`config.mk`:
```
export PLATFORM = asap7
export DESIGN_NAME = mem_access_unit
export DESIGN_NICKNAME = d
export VERILOG_FILES = /design/src/rtl/mem_access_unit.sv
export SDC_FILE = /design/constraint.sdc
export NUM_CORES = 1
export LEC_CHECK = 0
export BUFFER_PORTS_ARGS = -buffer_cell BUFx2_ASAP7_75t_R
export CAP_MARGIN = 20
export CORE_MARGIN = 1
export CORE_UTILIZATION = 44
export CORNER = BC
export CTS_BUF_LIST = BUFx4_ASAP7_75t_R
export CTS_CLUSTER_SIZE = 40
export DETAILED_ROUTE_END_ITERATION = 8
export PLACE_DENSITY = 0.79
export SYNTH_ARGS = -nofsm -noshare
export SYNTH_HDL_FRONTEND = slang
export SYNTH_SLANG_ARGS = --single-unit
```
`constraint.sdc`:
```
# times in ps, capacitances in fF
create_clock -name clk -period 350 [get_ports clk]
set_input_delay 35 -clock clk [delete_from_list [all_inputs] [get_ports clk]]
set_output_delay 35 -clock clk [all_outputs]
set_load 1 [all_outputs]
```
`src/rtl/mem_access_unit.sv`:
```
// MEM-stage load/store unit: turns Memread/Memwrite commands into one word-aligned
// bus transaction, stalls the pipeline until ack, and returns extended load data.
module mem_access_unit #(
    parameter int TIMEOUT = 255
) (
    input  logic        clk,
    input  logic        rst,
    input  logic        Memread,
    input  logic        Memwrite,
    input  logic [2:0]  funct3,
    input  logic [31:0] addr,
    input  logic [31:0] wdata,
    output logic        stall,
    output logic [31:0] rdata,
    output logic        rdata_valid,
    output logic        fault,
    output logic        bus_req,
    output logic        bus_we,
    output logic [31:0] bus_addr,
    output logic [31:0] bus_wdata,
    output logic [3:0]  bus_be,
    input  logic        bus_ack,
    input  logic [31:0] bus_rdata
);
    typedef enum logic [1:0] {IDLE, BUSY, DONE} state_t;

    localparam bit          TO_EN   = (TIMEOUT != 0);
    localparam logic [31:0] TO_LAST = TO_EN ? 32'(TIMEOUT - 1) : 32'd0;

    state_t      state_q, state_d;
    logic [31:0] cnt_q, cnt_d;
    logic [31:0] rdata_q, rdata_d;
    logic        rdata_valid_q, rdata_valid_d;
    logic        fault_q, fault_d;
    logic        bus_req_q, bus_req_d;
    logic        bus_we_q, bus_we_d;
    logic [31:0] bus_addr_q, bus_addr_d;
    logic [31:0] bus_wdata_q, bus_wdata_d;
    logic [3:0]  bus_be_q, bus_be_d;
    logic [1:0]  lo_q, lo_d;
    logic [2:0]  f3_q, f3_d;

    logic        cmd, align_ok, f3_ok, legal;
    logic [31:0] st_wdata;
    logic [3:0]  st_be;
    logic [7:0]  ld_byte;
    logic [15:0] ld_half;
    logic [31:0] ld_data;

    always_comb begin
        cmd = Memread | Memwrite;
        case (funct3[1:0])
            2'b01:   align_ok = ~addr[0];
            2'b10:   align_ok = (addr[1:0] == 2'b00);
            default: align_ok = 1'b1;
        endcase
        // Store wins over load, so legality is judged against the store set.
        if (Memwrite) f3_ok = (funct3 == 3'b000) || (funct3 == 3'b001) || (funct3 == 3'b010);
        else          f3_ok = (funct3 == 3'b000) || (funct3 == 3'b001) || (funct3 == 3'b010) ||
                              (funct3 == 3'b100) || (funct3 == 3'b101);
        legal = align_ok & f3_ok;

        case (funct3[1:0])
            2'b00: begin
                st_wdata = {4{wdata[7:0]}};
                st_be    = 4'b0001 << addr[1:0];
            end
            2'b01: begin
                st_wdata = {2{wdata[15:0]}};
                st_be    = addr[1] ? 4'b1100 : 4'b0011;
            end
            default: begin
                st_wdata = wdata;
                st_be    = 4'b1111;
            end
        endcase

        ld_byte = bus_rdata[{lo_q, 3'b000} +: 8];
        ld_half = lo_q[1] ? bus_rdata[31:16] : bus_rdata[15:0];
        case (f3_q)
            3'b000:  ld_data = {{24{ld_byte[7]}}, ld_byte};
            3'b100:  ld_data = {24'd0, ld_byte};
            3'b001:  ld_data = {{16{ld_half[15]}}, ld_half};
            3'b101:  ld_data = {16'd0, ld_half};
            default: ld_data = bus_rdata;
        endcase
    end

    always_comb begin
        state_d       = state_q;
        cnt_d         = cnt_q;
        rdata_d       = rdata_q;
        rdata_valid_d = 1'b0;
        fault_d       = 1'b0;
        bus_req_d     = bus_req_q;
        bus_we_d      = bus_we_q;
        bus_addr_d    = bus_addr_q;
        bus_wdata_d   = bus_wdata_q;
        bus_be_d      = bus_be_q;
        lo_d          = lo_q;
        f3_d          = f3_q;
        case (state_q)
            IDLE: begin
                if (cmd) begin
                    if (legal) begin
                        state_d     = BUSY;
                        cnt_d       = 32'd0;
                        bus_req_d   = 1'b1;
                        bus_we_d    = Memwrite;
                        bus_addr_d  = {addr[31:2], 2'b00};
                        bus_wdata_d = Memwrite ? st_wdata : 32'd0;
                        bus_be_d    = Memwrite ? st_be : 4'b1111;
                        lo_d        = addr[1:0];
                        f3_d        = funct3;
                    end else begin
                        fault_d = 1'b1;
                    end
                end
            end
            BUSY: begin
                if (bus_ack) begin
                    state_d   = DONE;
                    bus_req_d = 1'b0;
                    if (!bus_we_q) begin
                        rdata_d       = ld_data;
                        rdata_valid_d = 1'b1;
                    end
                end else if (TO_EN && (cnt_q == TO_LAST)) begin
                    state_d   = DONE;
                    bus_req_d = 1'b0;
                    fault_d   = 1'b1;
                end else begin
                    cnt_d = cnt_q + 32'd1;
                end
            end
            default: state_d = IDLE;
        endcase

        stall = ((state_q == IDLE) && cmd && legal) || (state_q == BUSY);
    end

    always_ff @(posedge clk) begin
        if (rst) begin
            state_q       <= IDLE;
            cnt_q         <= 32'd0;
            rdata_q       <= 32'd0;
            rdata_valid_q <= 1'b0;
            fault_q       <= 1'b0;
            bus_req_q     <= 1'b0;
            bus_we_q      <= 1'b0;
            bus_addr_q    <= 32'd0;
            bus_wdata_q   <= 32'd0;
            bus_be_q      <= 4'd0;
            lo_q          <= 2'd0;
            f3_q          <= 3'd0;
        end else begin
            state_q       <= state_d;
            cnt_q         <= cnt_d;
            rdata_q       <= rdata_d;
            rdata_valid_q <= rdata_valid_d;
            fault_q       <= fault_d;
            bus_req_q     <= bus_req_d;
            bus_we_q      <= bus_we_d;
            bus_addr_q    <= bus_addr_d;
            bus_wdata_q   <= bus_wdata_d;
            bus_be_q      <= bus_be_d;
            lo_q          <= lo_d;
            f3_q          <= f3_d;
        end
    end

    assign rdata       = rdata_q;
    assign rdata_valid = rdata_valid_q;
    assign fault       = fault_q;
    assign bus_req     = bus_req_q;
    assign bus_we      = bus_we_q;
    assign bus_addr    = bus_addr_q;
    assign bus_wdata   = bus_wdata_q;
    assign bus_be      = bus_be_q;
endmodule

```
`asap7_excerpts/config.mk`:
```
# From asap7/config.mk (excerpt)
# A value set with ?= is a default, which the design's own settings replace.
export DONT_USE_CELLS          = *x1p*_ASAP7* *xp*_ASAP7*
export DONT_USE_CELLS          += SDF* ICG*
export MIN_ROUTING_LAYER       ?= M2
export MIN_CLK_ROUTING_LAYER   ?= M4
export MAX_ROUTING_LAYER       ?= M7
```
`asap7_excerpts/tech.lef`:
```
# From asap7/lef/asap7_tech_1x_201209.lef (excerpt)
LAYER M1
  TYPE ROUTING ;
  DIRECTION VERTICAL ;
  PITCH 0.036 ;
  WIDTH 0.018 ;
END M1
LAYER M2
  TYPE ROUTING ;
  DIRECTION HORIZONTAL ;
  WIDTH 0.018 ;
  PITCH 0.045 0.036 ;
END M2
LAYER M3
  TYPE ROUTING ;
  DIRECTION VERTICAL ;
  PITCH 0.036 ;
  WIDTH 0.018 ;
END M3
LAYER M4
  TYPE ROUTING ;
  DIRECTION HORIZONTAL ;
  PITCH 0.048 ;
  WIDTH 0.024 ;
END M4
LAYER M5
  TYPE ROUTING ;
  DIRECTION VERTICAL ;
  PITCH 0.048 ;
  WIDTH 0.024 ;
END M5
LAYER M6
  TYPE ROUTING ;
  DIRECTION HORIZONTAL ;
  PITCH 0.064 ;
  WIDTH 0.032 ;
END M6
LAYER M7
  TYPE ROUTING ;
  DIRECTION VERTICAL ;
  PITCH 0.064 ;
  WIDTH 0.032 ;
  TYPE ROUTING ;
  DIRECTION VERTICAL ;
END M7
# From asap7/lef/asap7sc7p5t_28_R_1x_220121a.lef (excerpt)
SITE asap7sc7p5t
  CLASS CORE ;
  SIZE 0.054 BY 0.270 ;
END asap7sc7p5t
```
`asap7_excerpts/setRC.tcl`:
```
# From asap7/setRC.tcl (excerpt)
# kohm/um and fF/um, for estimates until the routed wires are extracted.
set_layer_rc -layer M2 -resistance 4.62311E-02 -capacitance 1.84542E-01
set_layer_rc -layer M3 -resistance 3.63251E-02 -capacitance 1.53955E-01
set_layer_rc -layer M4 -resistance 2.03083E-02 -capacitance 1.89434E-01
set_layer_rc -layer M5 -resistance 1.93005E-02 -capacitance 1.71593E-01
set_layer_rc -layer M6 -resistance 1.18619E-02 -capacitance 1.76146E-01
set_layer_rc -layer M7 -resistance 1.25311E-02 -capacitance 1.47030E-01
set_wire_rc -signal -resistance 3.23151E-02 -capacitance 1.73323E-01
set_wire_rc -clock -resistance 5.13971E-02 -capacitance 1.44549E-01
```
`asap7_excerpts/cells.lib`:
```
/* Excerpt of the cell library that the flow read, with its values unchanged. It holds, for a
   selection of cell families, the type with the most instances after synthesis of run 1. Some cells
   of the worst setup path after layout of run 1 are included. Delay tables are given for some arcs
   of that path, cut to the rows and columns near its slews and loads. Of an arc's conditions, only
   those that set its delay on the path are kept. The other tables are samples, cut to their first
   index points. All files have the units and conditions of the first. Everything else is left out.
   */
/* asap7/lib/NLDM/asap7sc7p5t_AO_RVT_FF_nldm_211120.lib.gz */
library (asap7sc7p5t_AO_RVT_FF_nldm_211120) {
  delay_model : table_lookup;
  capacitive_load_unit (1,ff);
  leakage_power_unit : "1pW";
  time_unit : "1ps";
  voltage_unit : "1V";
  nom_temperature : 0;
  nom_voltage : 0.77;
  operating_conditions (PVT_0P77V_0C) {
    process : 1;
    temperature : 0;
    voltage : 0.77;
  }
  lu_table_template (delay_template_7x7_x1) {
    variable_1 : input_net_transition;
    variable_2 : total_output_net_capacitance;
  }
  cell (AO21x1_ASAP7_75t_R) {
    area : 0.08748;
    leakage_power () {
      value : 82.0151;
    }
    pin (Y) {
      direction : output;
      function : "(A1 * A2) + (B)";
    }
    pin (A1) {
      direction : input;
      capacitance : 0.620008;
    }
    pin (A2) {
      direction : input;
      capacitance : 0.634173;
    }
    pin (B) {
      direction : input;
      capacitance : 0.634463;
    }
  }
  cell (AOI22x1_ASAP7_75t_R) {
    area : 0.1458;
    pin (Y) {
      direction : output;
      function : "(!A1 * !B1) + (!A1 * !B2) + (!A2 * !B1) + (!A2 * !B2)";
      timing () {
        related_pin : "B1";
        timing_sense : negative_unate;
        timing_type : combinational;
        when : "(!A1 * A2 * B2)";
        cell_rise (delay_template_7x7_x1) {
          index_1 ("10, 20");
          index_2 ("0.72, 1.44");
          values ( \
            "10.5773, 12.4419", \
            "12.6833, 14.7445" \
          );
        }
      }
    }
    pin (A1) {
      direction : input;
      capacitance : 1.19891;
    }
    pin (A2) {
      direction : input;
      capacitance : 1.33496;
    }
    pin (B1) {
      direction : input;
      capacitance : 1.10319;
    }
    pin (B2) {
      direction : input;
      capacitance : 1.24856;
    }
  }
}
/* asap7/lib/NLDM/asap7sc7p5t_INVBUF_RVT_FF_nldm_220122.lib.gz */
library (asap7sc7p5t_INVBUF_RVT_FF_nldm_211120) {
  cell (INVx1_ASAP7_75t_R) {
    area : 0.04374;
    leakage_power () {
      value : 32.6162;
    }
    pin (Y) {
      direction : output;
      function : "!A";
    }
    pin (A) {
      direction : input;
      capacitance : 0.683716;
    }
  }
}
/* asap7/lib/NLDM/asap7sc7p5t_SIMPLE_RVT_FF_nldm_211120.lib.gz */
library (asap7sc7p5t_SIMPLE_RVT_FF_nldm_250407) {
  lu_table_template (delay_template_7x7) {
    variable_1 : input_net_transition;
    variable_2 : total_output_net_capacitance;
  }
  cell (OR3x1_ASAP7_75t_R) {
    area : 0.08748;
    pin (Y) {
      direction : output;
      function : "(A) + (B) + (C)";
      timing () {
        related_pin : "C";
        timing_sense : positive_unate;
        timing_type : combinational;
        cell_fall (delay_template_7x7) {
          index_1 ("20, 40");
          index_2 ("1.44, 2.88");
          values ( \
            "24.8895, 29.1497", \
            "27.5249, 31.9081" \
          );
        }
      }
    }
    pin (A) {
      direction : input;
      capacitance : 0.653695;
    }
    pin (B) {
      direction : input;
      capacitance : 0.613187;
    }
    pin (C) {
      direction : input;
      capacitance : 0.646268;
    }
  }
  cell (OR4x1_ASAP7_75t_R) {
    area : 0.10206;
    pin (Y) {
      direction : output;
      function : "(A) + (B) + (C) + (D)";
      timing () {
        related_pin : "D";
        timing_sense : positive_unate;
        timing_type : combinational;
        cell_fall (delay_template_7x7) {
          index_1 ("10, 20, 40");
          index_2 ("0.72, 1.44");
          values ( \
            "26.2724, 29.148", \
            "27.7786, 30.6621", \
            "30.1552, 33.0999" \
          );
        }
      }
    }
    pin (A) {
      direction : input;
      capacitance : 0.65693;
    }
    pin (B) {
      direction : input;
      capacitance : 0.613645;
    }
    pin (C) {
      direction : input;
      capacitance : 0.612334;
    }
    pin (D) {
      direction : input;
      capacitance : 0.630443;
    }
  }
  cell (OR4x2_ASAP7_75t_R) {
    area : 0.11664;
    pin (Y) {
      direction : output;
      function : "(A) + (B) + (C) + (D)";
      timing () {
        related_pin : "A";
        timing_sense : positive_unate;
        timing_type : combinational;
        cell_fall (delay_template_7x7) {
          index_1 ("20, 40, 80");
          index_2 ("2.88, 5.76, 11.52");
          values ( \
            "34.8224, 40.0703, 48.6542", \
            "40.4556, 45.665, 54.2559", \
            "49.3401, 54.6352, 63.3856" \
          );
        }
      }
      timing () {
        related_pin : "D";
        timing_sense : positive_unate;
        timing_type : combinational;
        cell_fall (delay_template_7x7) {
          index_1 ("20, 40");
          index_2 ("2.88, 5.76");
          values ( \
            "37.1541, 42.398", \
            "39.7872, 45.0362" \
          );
        }
      }
    }
    pin (A) {
      direction : input;
      capacitance : 0.656953;
    }
    pin (B) {
      direction : input;
      capacitance : 0.61397;
    }
    pin (C) {
      direction : input;
      capacitance : 0.611683;
    }
    pin (D) {
      direction : input;
      capacitance : 0.629715;
    }
  }
}
/* asap7/lib/NLDM/asap7sc7p5t_SEQ_RVT_FF_nldm_220123.lib */
library (asap7sc7p5t_SEQ_RVT_FF_nldm_220123) {
  lu_table_template (delay_template_7x7) {
    variable_1 : input_net_transition;
    variable_2 : total_output_net_capacitance;
  }
  power_lut_template (passive_power_template_7x1) {
    variable_1 : input_transition_time;
  }
  cell (DFFHQNx1_ASAP7_75t_R) {
    area : 0.2916;
    leakage_power () {
      value : 150.698;
    }
    pin (QN) {
      direction : output;
      function : "IQN";
      timing () {
        related_pin : "CLK";
        timing_sense : non_unate;
        timing_type : rising_edge;
        cell_fall (delay_template_7x7) {
          index_1 ("10, 20");
          index_2 ("2.88, 5.76, 11.52");
          values ( \
            "43.095, 51.954, 66.7169", \
            "45.8049, 54.6668, 69.46" \
          );
        }
      }
    }
    pin (CLK) {
      direction : input;
      capacitance : 0.52201;
      internal_power () {
        when : "(!D * !QN)";
        fall_power (passive_power_template_7x1) {
          index_1 ("5, 10");
          values ( \
            "0.729938, 0.724046" \
          );
        }
      }
    }
    pin (D) {
      direction : input;
      capacitance : 0.62135;
    }
    ff (IQN,IQNN) {
      clocked_on : "CLK";
      next_state : "!D";
    }
  }
}
```
## After elaboration in Yosys (flattened, before gate mapping)

Cells that the tools add are included.
Widths: inputs -> output; s select.

| storage, ports and cells | value |
|---|---|
| flip-flop bits (word level) | 141 |
| input port bits | 104 |
| output and inout port bits | 105 |
| word-level logic and storage cells | 86 |

| cells by class | value |
|---|---|
| $add $sub $neg | 1 |
| equal/unequal tests | 16 |
| shifts and indexed selects | 2 |
| mux-type cells | 30 |
| bitwise gates (word level) | 6 |
| reductions and logical operators | 19 |

Operators by type and width:

| kind | count |
|---|---|
| $mux 32 | 5 |
| $pmux 32 s2 | 2 |
| $pmux 32 s4 | 1 |
| $add 32x1->32 const B | 1 |
| $eq 32x8->1 const B | 1 |
| $shiftx 32x6->8 | 1 |
| $mux 16 | 1 |
| $eq 3x3->1 const B | 4 |
| $mux 1 | 10 |
| $reduce_and 3->1 | 3 |
| $mux 2 | 4 |
| $mux 4 | 2 |
| $ne 2x2->1 const B | 4 |
| $pmux 4 s2 | 1 |
| $eq 3x1->1 const B | 2 |
| $logic_not 2->1 | 3 |
| $logic_not 3->1 | 2 |
| $pmux 1 s2 | 3 |
| $logic_or 1x1->1 | 5 |
| $reduce_and 5->1 | 1 |
| $eq 2x1->1 const B | 2 |
| $not 1->1 | 4 |
| $pmux 2 s2 | 1 |
| $reduce_and 4->1 | 1 |
| 9 further kinds | 10 |

## Depth between registers and ports, before layout

Gate-level depths: netlist of run 1.

| logic depth | value |
|---|---|
| word-level depth | 10 |
| mapped depth | 9 |
| depth with buffers taken out | 6 |

## Least setup slack after synthesis of run 1

No wires, ideal clock.

| path | value |
|---|---|
| path kind | flip-flop to flip-flop |
| start point | register cnt_q[0] |
| end point | register cnt_q[26] |
| data arrival time | 228.4 ps |
| setup slack | 106.6 ps |
| cell stages (with the launch flop) | 7 |
| path buffers | 0 |
| period minus slack after synthesis | 243.4 ps |
| cells stage by stage | DFFHQNx1 -> OR4x2 -> OR4x2 -> OR5x1 -> OR4x1 -> NOR3x1 -> OA22x2 |

| on the way | value |
|---|---|
| cells in the longest elaborated chain, start to end | 4 |
| elaborated cells between the ends (all ways) | 7 |
| classes of those cells | add/sub: 1; eq/ne: 2; mux: 3; reduce/logical: 1 |

RTL lines:

| item | line | text |
|---|---|---|
| start: declaration | 31 | `logic [31:0] cnt_q, cnt_d;` |
| start signal: assignment | 158 | `cnt_q <= cnt_d;` |
| $add 32x1->32 | 133 | `cnt_d = cnt_q + 32'd1;` |
| $mux 32 | 128 | `end else if (TO_EN && (cnt_q == TO_LAST)) begin` |
| $mux 32 | 121 | `if (bus_ack) begin` |
| $pmux 32 s2 | 102 | `case (state_q)` |

Parallel ways exist; a longest one is shown, timed or not. The select of a mux whose other input is x is not followed.
A chain may end at the register's enable or synchronous reset.

## Worst setup path after layout of run 1

| path | value |
|---|---|
| start point | register cnt_q[0] |
| end point | register cnt_q[22] |

Same word-level chain as after synthesis.

## The excerpt's cells in the synthesized netlist of run 1

Cells by type:

| cell | count | total area (um^2) |
|---|---|---|
| INVx1 | 146 | 6.386 |
| DFFHQNx1 | 141 | 41.116 |
| AO21x1 | 126 | 11.022 |
| OR3x1 | 26 | 2.274 |
| OR4x1 | 18 | 1.837 |
| AOI22x1 | 13 | 1.895 |
| OR4x2 | 5 | 0.583 |
| types not in the excerpt (28) | 396 | 41.859 |
| total | 871 | 106.973 |

## Cell delays on the worst setup path of the routed design of run 1

Extracted parasitics: loads include the wires, and delays are computed at the effective capacitance, not at the whole load.

| launch | value |
|---|---|
| path kind | flip-flop to flip-flop |
| clock arrival at the launching flip-flop | 55.9 ps |

Arcs:

| cell | arc | transitions | input wire delay (ps) | slew at the input (ps) | fanout | output load (fF) | cell delay (ps) | arrival at the output (ps) |
|---|---|---|---|---|---|---|---|---|
| DFFHQNx1 | CLK -> QN | rise -> fall | 0.0 | 19.4 | 7 | 5.51 | 53.4 | 109.3 |
| OR4x2 | A -> Y | fall -> fall | 0.7 | 38.5 | 8 | 6.09 | 45.3 | 155.3 |
| OR4x2 | B -> Y | fall -> fall | 1.1 | 25.5 | 6 | 5.07 | 41.1 | 197.6 |
| OR4x2 | D -> Y | fall -> fall | 0.7 | 22.8 | 6 | 4.96 | 41.0 | 239.3 |
| OR3x1 | C -> Y | fall -> fall | 0.7 | 22.8 | 2 | 1.70 | 26.0 | 266.0 |
| OR4x1 | D -> Y | fall -> fall | 0.1 | 14.1 | 1 | 1.25 | 28.9 | 295.1 |
| AOI22x1 | B1 -> Y | fall -> rise | 0.1 | 13.6 | 1 | 0.83 | 11.6 | 306.8 |

| end of the path | value |
|---|---|
| data arrival time | 306.9 ps |
| data required time | 392.9 ps |
| setup slack | 86.0 ps |

==> results of run 1 <==
## power by group through the flow
stage / clock (mW) / sequential (mW) / combinational [mW]
after floorplan: 0 / 0.700 / 0.253
after CTS: 0.410 / 0.683 / 0.346
after detailed placement: 0 / 0.706 / 0.332
after global placement: 0 / 0.706 / 0.332
after global routing: 0.428 / 0.684 / 0.361
final: 0.405 / 0.683 / 0.347
## worst paths after layout
kind / startpoint / slack [ps] / endpoint
worst max-delay path: cnt_q[0]$_SDFFE_PP0P_ / 86 / cnt_q[22]$_SDFFE_PP0P_
worst min register to register: bus_we$_SDFFE_PP0P_ / 38 / rdata_valid$_SDFF_PP0_
worst min-delay path: Memwrite / 3 / bus_we$_SDFFE_PP0P_
worst max register to register: cnt_q[0]$_SDFFE_PP0P_ / 86 / cnt_q[22]$_SDFFE_PP0P_
## routing by layer
layer	vias to the layer above	track usage [%]	share of wire [%]	wire [um]
M7	-	0	0	0
M6	2	0	0	0
M5	2	4.18	7.2	183
M4	172	2.84	12	296
M3	654	18.6	46	1170
M2	4657	22.2	35	902
M1	3475	-	-	-
## through the flow
step                area [um^2]  worst slack (ps)  util [%]  cells
floorplan                   107               107         -    872
global placement            121              89.4      50.7   1135
detailed placement          121              86.3      50.7   1135
CTS                         128              88.5      53.5   1215
global route                128              78.2      53.5   1215
finish                      128              86.0      53.5   1215
## cell usage after synthesis
master,count,share of area (%)
BUFx2,63,4.3
TIELOx1,1,0.041
OAI21x1,4,0.44
OR3x4,6,0.74
OR4x2,5,0.55
DFFHQNx1,141,38
OR2x2,5,0.41
AND3x1,29,2.4
OR3x1,26,2.1
AO22x1,1,0.12
NOR2x1,12,0.98
INVx1,146,6.0
NOR3x1,5,0.75
OR4x1,18,1.7
OA21x2,19,1.8
OA211x2,73,8.0
AO31x2,3,0.65
OA22x2,2,0.27
AND4x1,16,1.5
AO32x1,3,0.33
BUFx6f,1,0.14
AOI21x1,10,1.1
AND5x1,5,0.55
AND2x2,57,4.7
AOI221x1,17,3.2
BUFx3,6,0.49
XNOR2x1,1,0.16
AO221x1,16,2.2
AO21x1,126,10
OR5x1,5,0.55
AOI22x1,13,1.8
OR2x4,1,0.11
AOI211x1,3,0.49
OAI22x1,3,0.41
NAND2x1,29,2.4
## area by class of cell
type | count | area [um^2]
Fill cell | 1176 | 111
Multi-Input combinational cell | 513 | 54.2
Sequential cell | 141 | 41.1
Timing Repair Buffer | 267 | 19.7
Inverter | 146 | 6.39
Tap cell | 114 | 3.32
Clock buffer | 17 | 1.74
Clock inverter | 15 | 1.62
Tie cell | 2 | 0.0875
## logic make-up after synthesis
kind of cell | count (synthesis)
flip-flops | 141
other | 1
AO/OA/AOI/OAI | 293
AND/OR/NAND/NOR | 219
XOR/XNOR | 1
buffers and inverters | 216
## what timing repair did
action,4_1_cts,5_1_grt
setup buffers,0,0
hold buffers,48,0
hold endpoints to repair,48,0
## state kept, by name, summed over array words and instances (netlist names)
signal       flops
bus_we           1
bus_addr        30
lo_q             2
rdata           32
rdata_valid      1
bus_be           4
state_q          2
bus_req          1
fault            1
f3_q             3
cnt_q           32
bus_wdata       32
==> metrics, run 1 <==
status=finished clean; Clock Skew=around 4.5 ps; Post-Synthesis Cells=just under 900; CTS Buf Count=17; Layout area overhead=19.7%; DR WL/cell=2.10 um; Worst slew margin=about 55%; final RePlAce weighted congestion=around 0.61; crit path time final=approximately 260 ps; Tightest Pin Transition=roughly 140 ps; max-cap violations=0; Peak VDD IR=0.00398 V; post-route clock period utilization=75.4%; RSZ-0062 raised after global routing=false; Cell Rows=57; DP Wirelength=roughly 1900 um; Final ANT Viol Nets=0; Fmax=approximately 3800 MHz; root buffer cell=BUFx4; Compound-Gate Fraction of Synth Area=31.1%; chip width=approximately 18 um; Synth Cell Area=107 um^2; core area=roughly 240 um^2; Synth cell types=35; post_cts resized=0; Comb pwr share=24.2%; Largest stage delay, worst path=~53 ps; CTS tree=done; n_diodes=0; total length of routed wires=about 2600 um; max-slew violations=0; I/O Buffers=a little over 200; GR Overflow Total=0; critical path's top delay family=simple AND/OR/NAND/NOR gates; Worst Path Buf+Inv=0; drt via density=roughly 7.4; vias in the first global route=between 8000 and 9000; Clock Sinks=141; Net Switching=~0.45 mW; Leak Pwr=a little under 80 nW; drt first-iter violations=between 200 and 300; Final Hold Violating Endpoints=0; register area share after synthesis=between 30% and 40%; Final setup viols=0; initial core utilization=between 40% and 50%; Max Root-Sink Buffers=2; Post-Syn Area per Cell=approximately 0.12 um^2; final hold slack=between 3 and 4 ps; xor/xnor share of the synthesized area=0.164%; Reg power frac=between 40% and 50%; Hold WC Path Type=primary input to register; Setup CP Type=register to register; Ports=around 210; Nets=1192; Power Density=around 11000 nW/um^2; Adder-Cell Fraction of Synth Area=0%; clock latency on the worst-skew pair=57 ps; CP Cell Sequence=OR4x2, OR4x2, OR4x2, OR3x1, OR4x1, AOI22x1; Simple-Gate Fraction of Synth Area=~19%; Synthesis Warnings=1; Total Power=approximately 1.4 mW; Hold Path Stages=2; largest net degree at the start of global routing=83; Critical Path RT=about 400 ps; CP Capture Type=register; Int Pwr=around 0.98 mW; CP arrival=between 300 and 400 ps; drt first pass iters=6; fraction of layout cells with a size suffix above 1=a little over two fifths; Setup TNS=0 ps; Clock power frac=between 20% and 30%; first-pass GRT wire length=3960 um; GRT Total Usage=roughly a tenth; main combinational cell family by area after synthesis=compound AO/OA/AOI/OAI gates; Reg clk slew, reported paths=a little under 20 ps; most frequent cells in the layout=BUFx2, INVx1, DFFHQNx1, AO21x1, OA211x2; worst r2r path cells=6; H-tree Lvls=4; DRC Markers=0; die footprint=approximately 310 um^2; Critical Path Slowest Stage Cell=DFFHQNx1; CP Depth=6; most common cell after layout, fill and taps aside=BUFx2; Most common cell on crit path=OR4x2; flops & latches, synth=approximately 140; switching portion of total power=31.7%; Die Y=roughly 18 um; via count=8962; CP max FO=8; Critical Path Start Type=register
No activity file was read; power rests on OpenSTA's default activity.
==> run 2: changes to the inputs <==
Settings changed: ABC_AREA set to 1, PLACE_DENSITY 0.79 to 0.8.
Clock period 350 ps to 220 ps, I/O delays scaled along.
==> metrics, run 2 <==
Nets=1502 (was 1192); register area share after synthesis=32.0% (was 38.4%); post-route clock period utilization=~100%; CP max FO=3 (was 8); largest net degree at the start of global routing=62 (was 83); Max Root-Sink Buffers=2 (unchanged); status=finished clean (unchanged); root buffer cell=BUFx4 (unchanged); Critical Path Start Type=register (unchanged); GR Overflow Total=0 (unchanged); Worst slew margin=66.4% (was 54.9%); Critical Path RT=198 ps (was 393 ps); via count=10459 (was 8962); max-cap violations=0 (unchanged); Final setup viols=0 (unchanged); CTS Buf Count=17 (unchanged); Ports=209 (unchanged); final hold slack=1.52 ps (was 3.32 ps); fraction of registers with async set/reset=0% (unchanged); first-pass GRT wire length=4760 um (was 3960 um); DRC Markers=0 (unchanged); final RePlAce weighted congestion=0.580 (was 0.608); Total Power=2.32 mW (was 1.43 mW); main flop type after synthesis=DFFHQNx1 (unchanged); Power Density=14700 nW/um^2 (was 11200 nW/um^2); Multi-input gate area=72.9 um^2 (was 54.2 um^2); fraction of layout cells with a size suffix above 1=46.6% (was 42.7%); worst r2r path cells=10 (was 6); drt via density=6.80 (was 7.38); Synth cell types=34 (was 35); Critical Path Slowest Stage Cell=DFFHQNx2 (was DFFHQNx1); Post-Synthesis Cells=1079 (was 871); Synthesis Warnings=1 (unchanged); Clock Sinks=141 (unchanged); total length of routed wires=3040 um (was 2550 um); most common cell after layout, fill and taps aside=BUFx2 (unchanged); most frequent cells in the layout=BUFx2, INVx1, DFFHQNx1, AND2x2, AO21x1 (was BUFx2, INVx1, DFFHQNx1, AO21x1, OA211x2); Most common cell on crit path=NAND2x2 (was OR4x2); Setup CP Type=register to primary output (was register to register); Die Y=19.1 um (was 17.6 um); Synth top cells by count=INVx1, DFFHQNx1, AND2x2, AO21x1, OA21x2 (was INVx1, DFFHQNx1, AO21x1, OA211x2, BUFx2); vias in the first global route=9664 (was 8273); H-tree Lvls=4 (unchanged); CP Cell Sequence=NAND2x2, INVx2, NAND2x2, INVx2, NAND2x2, BUFx6f, NAND2x2, BUFx3 (was OR4x2, OR4x2, OR4x2, OR3x1, OR4x1, AOI22x1); DR WL/cell=1.98 um (was 2.10 um); top-count cell post-synth=INVx1 (unchanged); top cells by area, synth=DFFHQNx1, AOI21x1, OA21x2 (was DFFHQNx1, AO21x1, OA211x2); worst r2r dst=bus_wdata[15]$_SDFFE_PP0P_ (was cnt_q[22]$_SDFFE_PP0P_); crit path time final=215 ps; Layout area overhead=22.7% (was 19.7%); Post-Syn Area per Cell=0.119 um^2 (was 0.123 um^2); max-slew violations=0 (unchanged); Reg clk slew, reported paths=23 ps (was 19 ps); Synth area leader=DFFHQNx1 (unchanged); n_diodes=0 (unchanged); RSZ-0062 raised after global routing=true (was false); clock latency on the worst-skew pair=57 ps (about the same); Leak Pwr=99.0 nW (was 77.6 nW); core area=290 um^2 (was 239 um^2); die footprint=364 um^2 (was 309 um^2); Reg2Reg Setup Slack=5 ps (was 86 ps); initial core utilization=44.3% (was 44.7%); Fmax=approximately 4700 MHz; Synth Cell Area=129 um^2 (was 107 um^2); Final Hold Violating Endpoints=0 (unchanged); Tightest Pin Transition=108 ps (was 144 ps); Final ANT Viol Nets=0 (unchanged); register area=41.1 um^2 (about the same); flops & latches, synth=141 (unchanged); share of the synthesized area in the top cell type=32.0% (was 38.4%); Largest stage delay, worst path=50 ps (was 53 ps); critical path launch point=state_q[1]$_SDFFE_PP0P_ (was cnt_q[0]$_SDFFE_PP0P_); Hold Path Stages=4 (was 2); I/O Buffers=206 (unchanged); CP arrival=193 ps (was 307 ps); drt first-iter violations=236 (was 258); worst hold start=wdata[2] (was Memwrite); Peak VDD IR=0.00650 V (was 0.00398 V); # fillers=1337 (was 1176); Hold EP=bus_wdata[2]$_SDFFE_PP0P_ (was bus_we$_SDFFE_PP0P_); DP Wirelength=2160 um (was 1860 um); worst r2r src=state_q[1]$_SDFFE_PP0P_ (was cnt_q[0]$_SDFFE_PP0P_); Cell Rows=63 (was 57); GRT Total Usage=9.92% (was 9.73%); CP Capture Type=primary output (was register); chip width=19.1 um (was 17.6 um); Clock Skew=5.29 ps (was 4.51 ps); CTS tree=done (unchanged); drt first pass iters=4 (was 6); Hold WC Path Type=primary input to register (unchanged)
## run 2: metal layers
layer	track usage (%)	wire [um]	vias to the layer above
M1	-	-	4090
M2	22.7	1120	5517
M3	20.4	1490	722
M4	3.18	346	130
M5	1.79	85	0
M6	0	0	0
M7	0	0	-
## run 2: critical path, delay by kind of cell (launching register included)
| family | cells | cell delay, ps |
|---|---|---|
| flops | 1 | 50 |
| simple gates | 4 | 41 |
| buf+inv | 4 | 44 |
## run 2: worst max-delay path by stage
| stage | to | slack, ps | cells after the start |
|---|---|---|---|
| after floorplan | cnt_q[23]$_SDFFE_PP0P_ | 7 | 9 |
| after global placement | bus_wdata[19]$_SDFFE_PP0P_ | 3 | 9 |
| after detailed placement | bus_wdata[19]$_SDFFE_PP0P_ | -0.3 | 9 |
| after CTS | stall | 0.8 | 8 |
| after global routing | stall | -2 | 8 |
| final | stall | 5 | 8 |
## run 2: area by class of cell
| class | instances | share of cell area, % |
|---|---|---|
| multi-input combinational | 696 | 46.3 |
| sequential | 141 | 26.1 |
| timing repair buffer | 368 | 17.9 |
| inverter | 172 | 4.93 |
| tap | 126 | 2.33 |
| clock inverter | 15 | 1.29 |
| clock buffer | 17 | 1.10 |
| tie | 2 | 0.0555 |
## run 2: cell families after synthesis
| kind of cell | synth area share, % |
|---|---|
| AND/OR/NAND/NOR | 24.4 |
| XOR/XNOR | 1.37 |
| buffers and inverters | 11.3 |
| other | 0.0340 |
| flip-flops | 32.0 |
| AO/OA/AOI/OAI | 30.8 |
## run 2: per-stage QoR
stage	setup TNS [ps]	util, %	setup slack [ps]	cell area, um^2	cells
after floorplan	0	-	6.91	129	1080
after global placement	0	49.8	3.36	144	1382
after detailed placement	-0.418	49.8	-0.300	144	1382
after CTS	0	54.0	0.762	157	1528
after global routing	-1.97	54.3	-1.97	158	1537
final	0	54.3	5.02	158	1537
## run 2: timing repair
item,in CTS,in global routing
endpoints found under the hold margin,75,7
setup buffers,5,2
hold buffers,109,7
pin swaps,3,2
setup endpoints to repair,1,3
gates resized for setup,5,5
## run 2: report_power, final
group          switching [mW]  internal [mW]
Sequential             0.0233           1.04
Combinational           0.323          0.281
Clock                   0.427          0.233
Total                   0.772           1.55
==> run 3: changes to the inputs <==
Settings changed: ABC_AREA 1 to unset, PLACE_DENSITY 0.8 to 0.81.
==> metrics, run 3 (synthesis results as in run 1) <==
Hold WC Path Type=primary input to register (unchanged); max-slew violations=0 (unchanged); die footprint=309 um^2 (was 364 um^2); Critical Path Start Type=register (unchanged); Setup TNS=0 ps (unchanged); Power Density=17000 nW/um^2 (was 14700 nW/um^2); Tightest Pin Transition=80.1 ps (was 108 ps); worst r2r dst=cnt_q[22]$_SDFFE_PP0P_ (was bus_wdata[15]$_SDFFE_PP0P_); Most common cell on crit path=OR4x2 (was NAND2x2); post-route clock period utilization=98.2% (was 97.7%); worst r2r src=cnt_q[0]$_SDFFE_PP0P_ (was state_q[1]$_SDFFE_PP0P_); minimum setup slack after placement=-0.533 ps (was -0.300 ps); Critical Path RT=266 ps (was 198 ps); Layout area overhead=31.3% (was 22.7%); CP Cell Sequence=OR4x2, OR4x2, OR4x2, OR3x1, OR4x1, AOI22x1 (was NAND2x2, INVx2, NAND2x2, INVx2, NAND2x2, BUFx6f, NAND2x2, BUFx3); final hold slack=2.18 ps (was 1.52 ps); DP Wirelength=1990 um (was 2160 um); final RePlAce weighted congestion=0.597 (was 0.580); chip width=17.6 um (was 19.1 um); Reg clk slew, reported paths=22 ps (was 23 ps); crit path time final=216 ps (was 215 ps); critical path's top delay family=simple AND/OR/NAND/NOR gates (was flip-flops); max-cap violations=0 (unchanged); GRT Total Usage=10.7% (was 9.92%); Cell Rows=57 (was 63); largest net degree at the start of global routing=44 (was 62); CP max FO=4 (was 3); initial core utilization=44.7% (was 44.3%); CTS Buf Count=17 (unchanged); Nets=1330 (was 1502); I/O Buffers=206 (unchanged); final setup margin=3.94 ps (was 5.02 ps); CTS tree=done (unchanged); worst hold start=bus_rdata[14] (was wdata[2]); CP Capture Type=register (was primary output); drt first pass iters=4 (unchanged); RSZ-0062 raised after global routing=true (unchanged); CP Depth=6 (was 8); root buffer cell=BUFx4 (unchanged); Setup CP Type=register to register (was register to primary output); Peak VDD IR=0.00604 V (was 0.00650 V); DRC Markers=0 (unchanged); clock latency on the worst-skew pair=57 ps (about the same); Worst slew margin=75.0% (was 66.4%); first-pass GRT wire length=4310 um (was 4760 um); Critical Path Slowest Stage Cell=DFFHQNx1 (was DFFHQNx2); Leak Pwr=89.9 nW (was 99.0 nW); core area=239 um^2 (was 290 um^2); status=finished clean (unchanged); drt first-iter violations=202 (was 236); Ports=209 (unchanged); Clock Skew=4.18 ps (was 5.29 ps); Total Power=2.39 mW (was 2.32 mW); most common cell after layout, fill and taps aside=BUFx2 (unchanged); n_diodes=0 (unchanged); H-tree Lvls=4 (unchanged); total length of routed wires=2820 um (was 3040 um); Hold Path Stages=5 (was 4); Fmax=4630 MHz (was 4650 MHz); via count=9721 (was 10459); drt via density=7.18 (was 6.80); Final Hold Violating Endpoints=0 (unchanged); final instance area=140 um^2 (was 158 um^2); Final setup viols=0 (unchanged); worst r2r path cells=6 (was 10); Final ANT Viol Nets=0 (unchanged); most frequent cells in the layout=BUFx2, INVx1, DFFHQNx1, AO21x1, OA211x2 (was BUFx2, INVx1, DFFHQNx1, AND2x2, AO21x1); CP arrival=262 ps (was 193 ps); Hold EP=rdata[14]$_SDFFE_PP0P_ (was bus_wdata[2]$_SDFFE_PP0P_); Max Root-Sink Buffers=2 (unchanged); vias in the first global route=8874 (was 9664); DR WL/cell=2.08 um (was 1.98 um); Die Y=17.6 um (was 19.1 um); Reg2Reg Setup Slack=4 ps (was 5 ps); Largest stage delay, worst path=43 ps (was 50 ps); Clock Sinks=141 (unchanged); GR Overflow Total=0 (unchanged); DP Area=127 um^2 (was 144 um^2); fraction of layout cells with a size suffix above 1=49.7% (was 46.6%); Worst Path Buf+Inv=0 (was 4)
==> run 3: per-stage QoR <==
stage | util [%] | cells
6_report | 58.7 | 1353
5_1_grt | 58.7 | 1353
4_1_cts | 58.1 | 1341
3_5_place_dp | 52.9 | 1190
3_3_place_gp | 52.9 | 1190
2_1_floorplan | - | 872
==> run 3: repair_timing <==
action,in CTS,in global routing
gates cloned,0,1
pin swaps,5,7
resized for setup,0,8
setup buffers,2,4
hold endpoints to repair,69,7
endpoints found under the setup margin,1,17
hold buffers,117,7
==> run 3: power by group <==
group / internal (mW) / leakage, nW / switching (mW) / total (mW)
combinational: 0.322 / 64.1 / 0.303 / 0.624
sequential: 1.05 / 23.2 / 0.0286 / 1.08
clock: 0.241 / 2.58 / 0.441 / 0.682
==> run 3: worst max path at each step <==
| stage | startpoint | slack, ps | to |
|---|---|---|---|
| floorplan | cnt_q[0]$_SDFFE_PP0P_ | -18 | cnt_q[22]$_SDFFE_PP0P_ |
| global placement | cnt_q[1]$_SDFFE_PP0P_ | 0.3 | cnt_q[22]$_SDFFE_PP0P_ |
| detailed placement | cnt_q[1]$_SDFFE_PP0P_ | -0.5 | cnt_q[22]$_SDFFE_PP0P_ |
| CTS | cnt_q[0]$_SDFFE_PP0P_ | -0.4 | cnt_q[22]$_SDFFE_PP0P_ |
| global route | cnt_q[22]$_SDFFE_PP0P_ | -0.8 | cnt_q[29]$_SDFFE_PP0P_ |
| finish | cnt_q[0]$_SDFFE_PP0P_ | 4 | cnt_q[22]$_SDFFE_PP0P_ |
==> run 3: layer usage <==
layer / wire, um / vias up / part of all wire, % / track usage, %
M1: - / 3751 / - / -
M2: 922 / 5067 / 33 / 23.4
M3: 1370 / 739 / 48 / 21.7
M4: 342 / 164 / 12 / 3.14
M5: 185 / 0 / 6.6 / 4.26
M6: 0 / 0 / 0 / 0
M7: 0 / - / 0 / 0
==> run 3: worst reg2reg max path: stages, from the launching register on <==
cell	delay, ps
DFFHQNx1	43
OR4x2	34
OR4x2	34
OR4x2	34
OR3x1	25
OR4x1	26
AOI22x1	11
==> run 3: area by class of cell <==
| type | count | area, um^2 |
|---|---|---|
| multi-input cells | 514 | 54.7 |
| inverters | 146 | 6.39 |
| clock inverters | 15 | 2.17 |
| well taps | 114 | 3.32 |
| flip-flops and latches | 141 | 41.2 |
| fillers | 1094 | 98.9 |
| clock buffers | 17 | 1.74 |
| tie cells | 2 | 0.0875 |
| repair buffers | 404 | 30.9 |
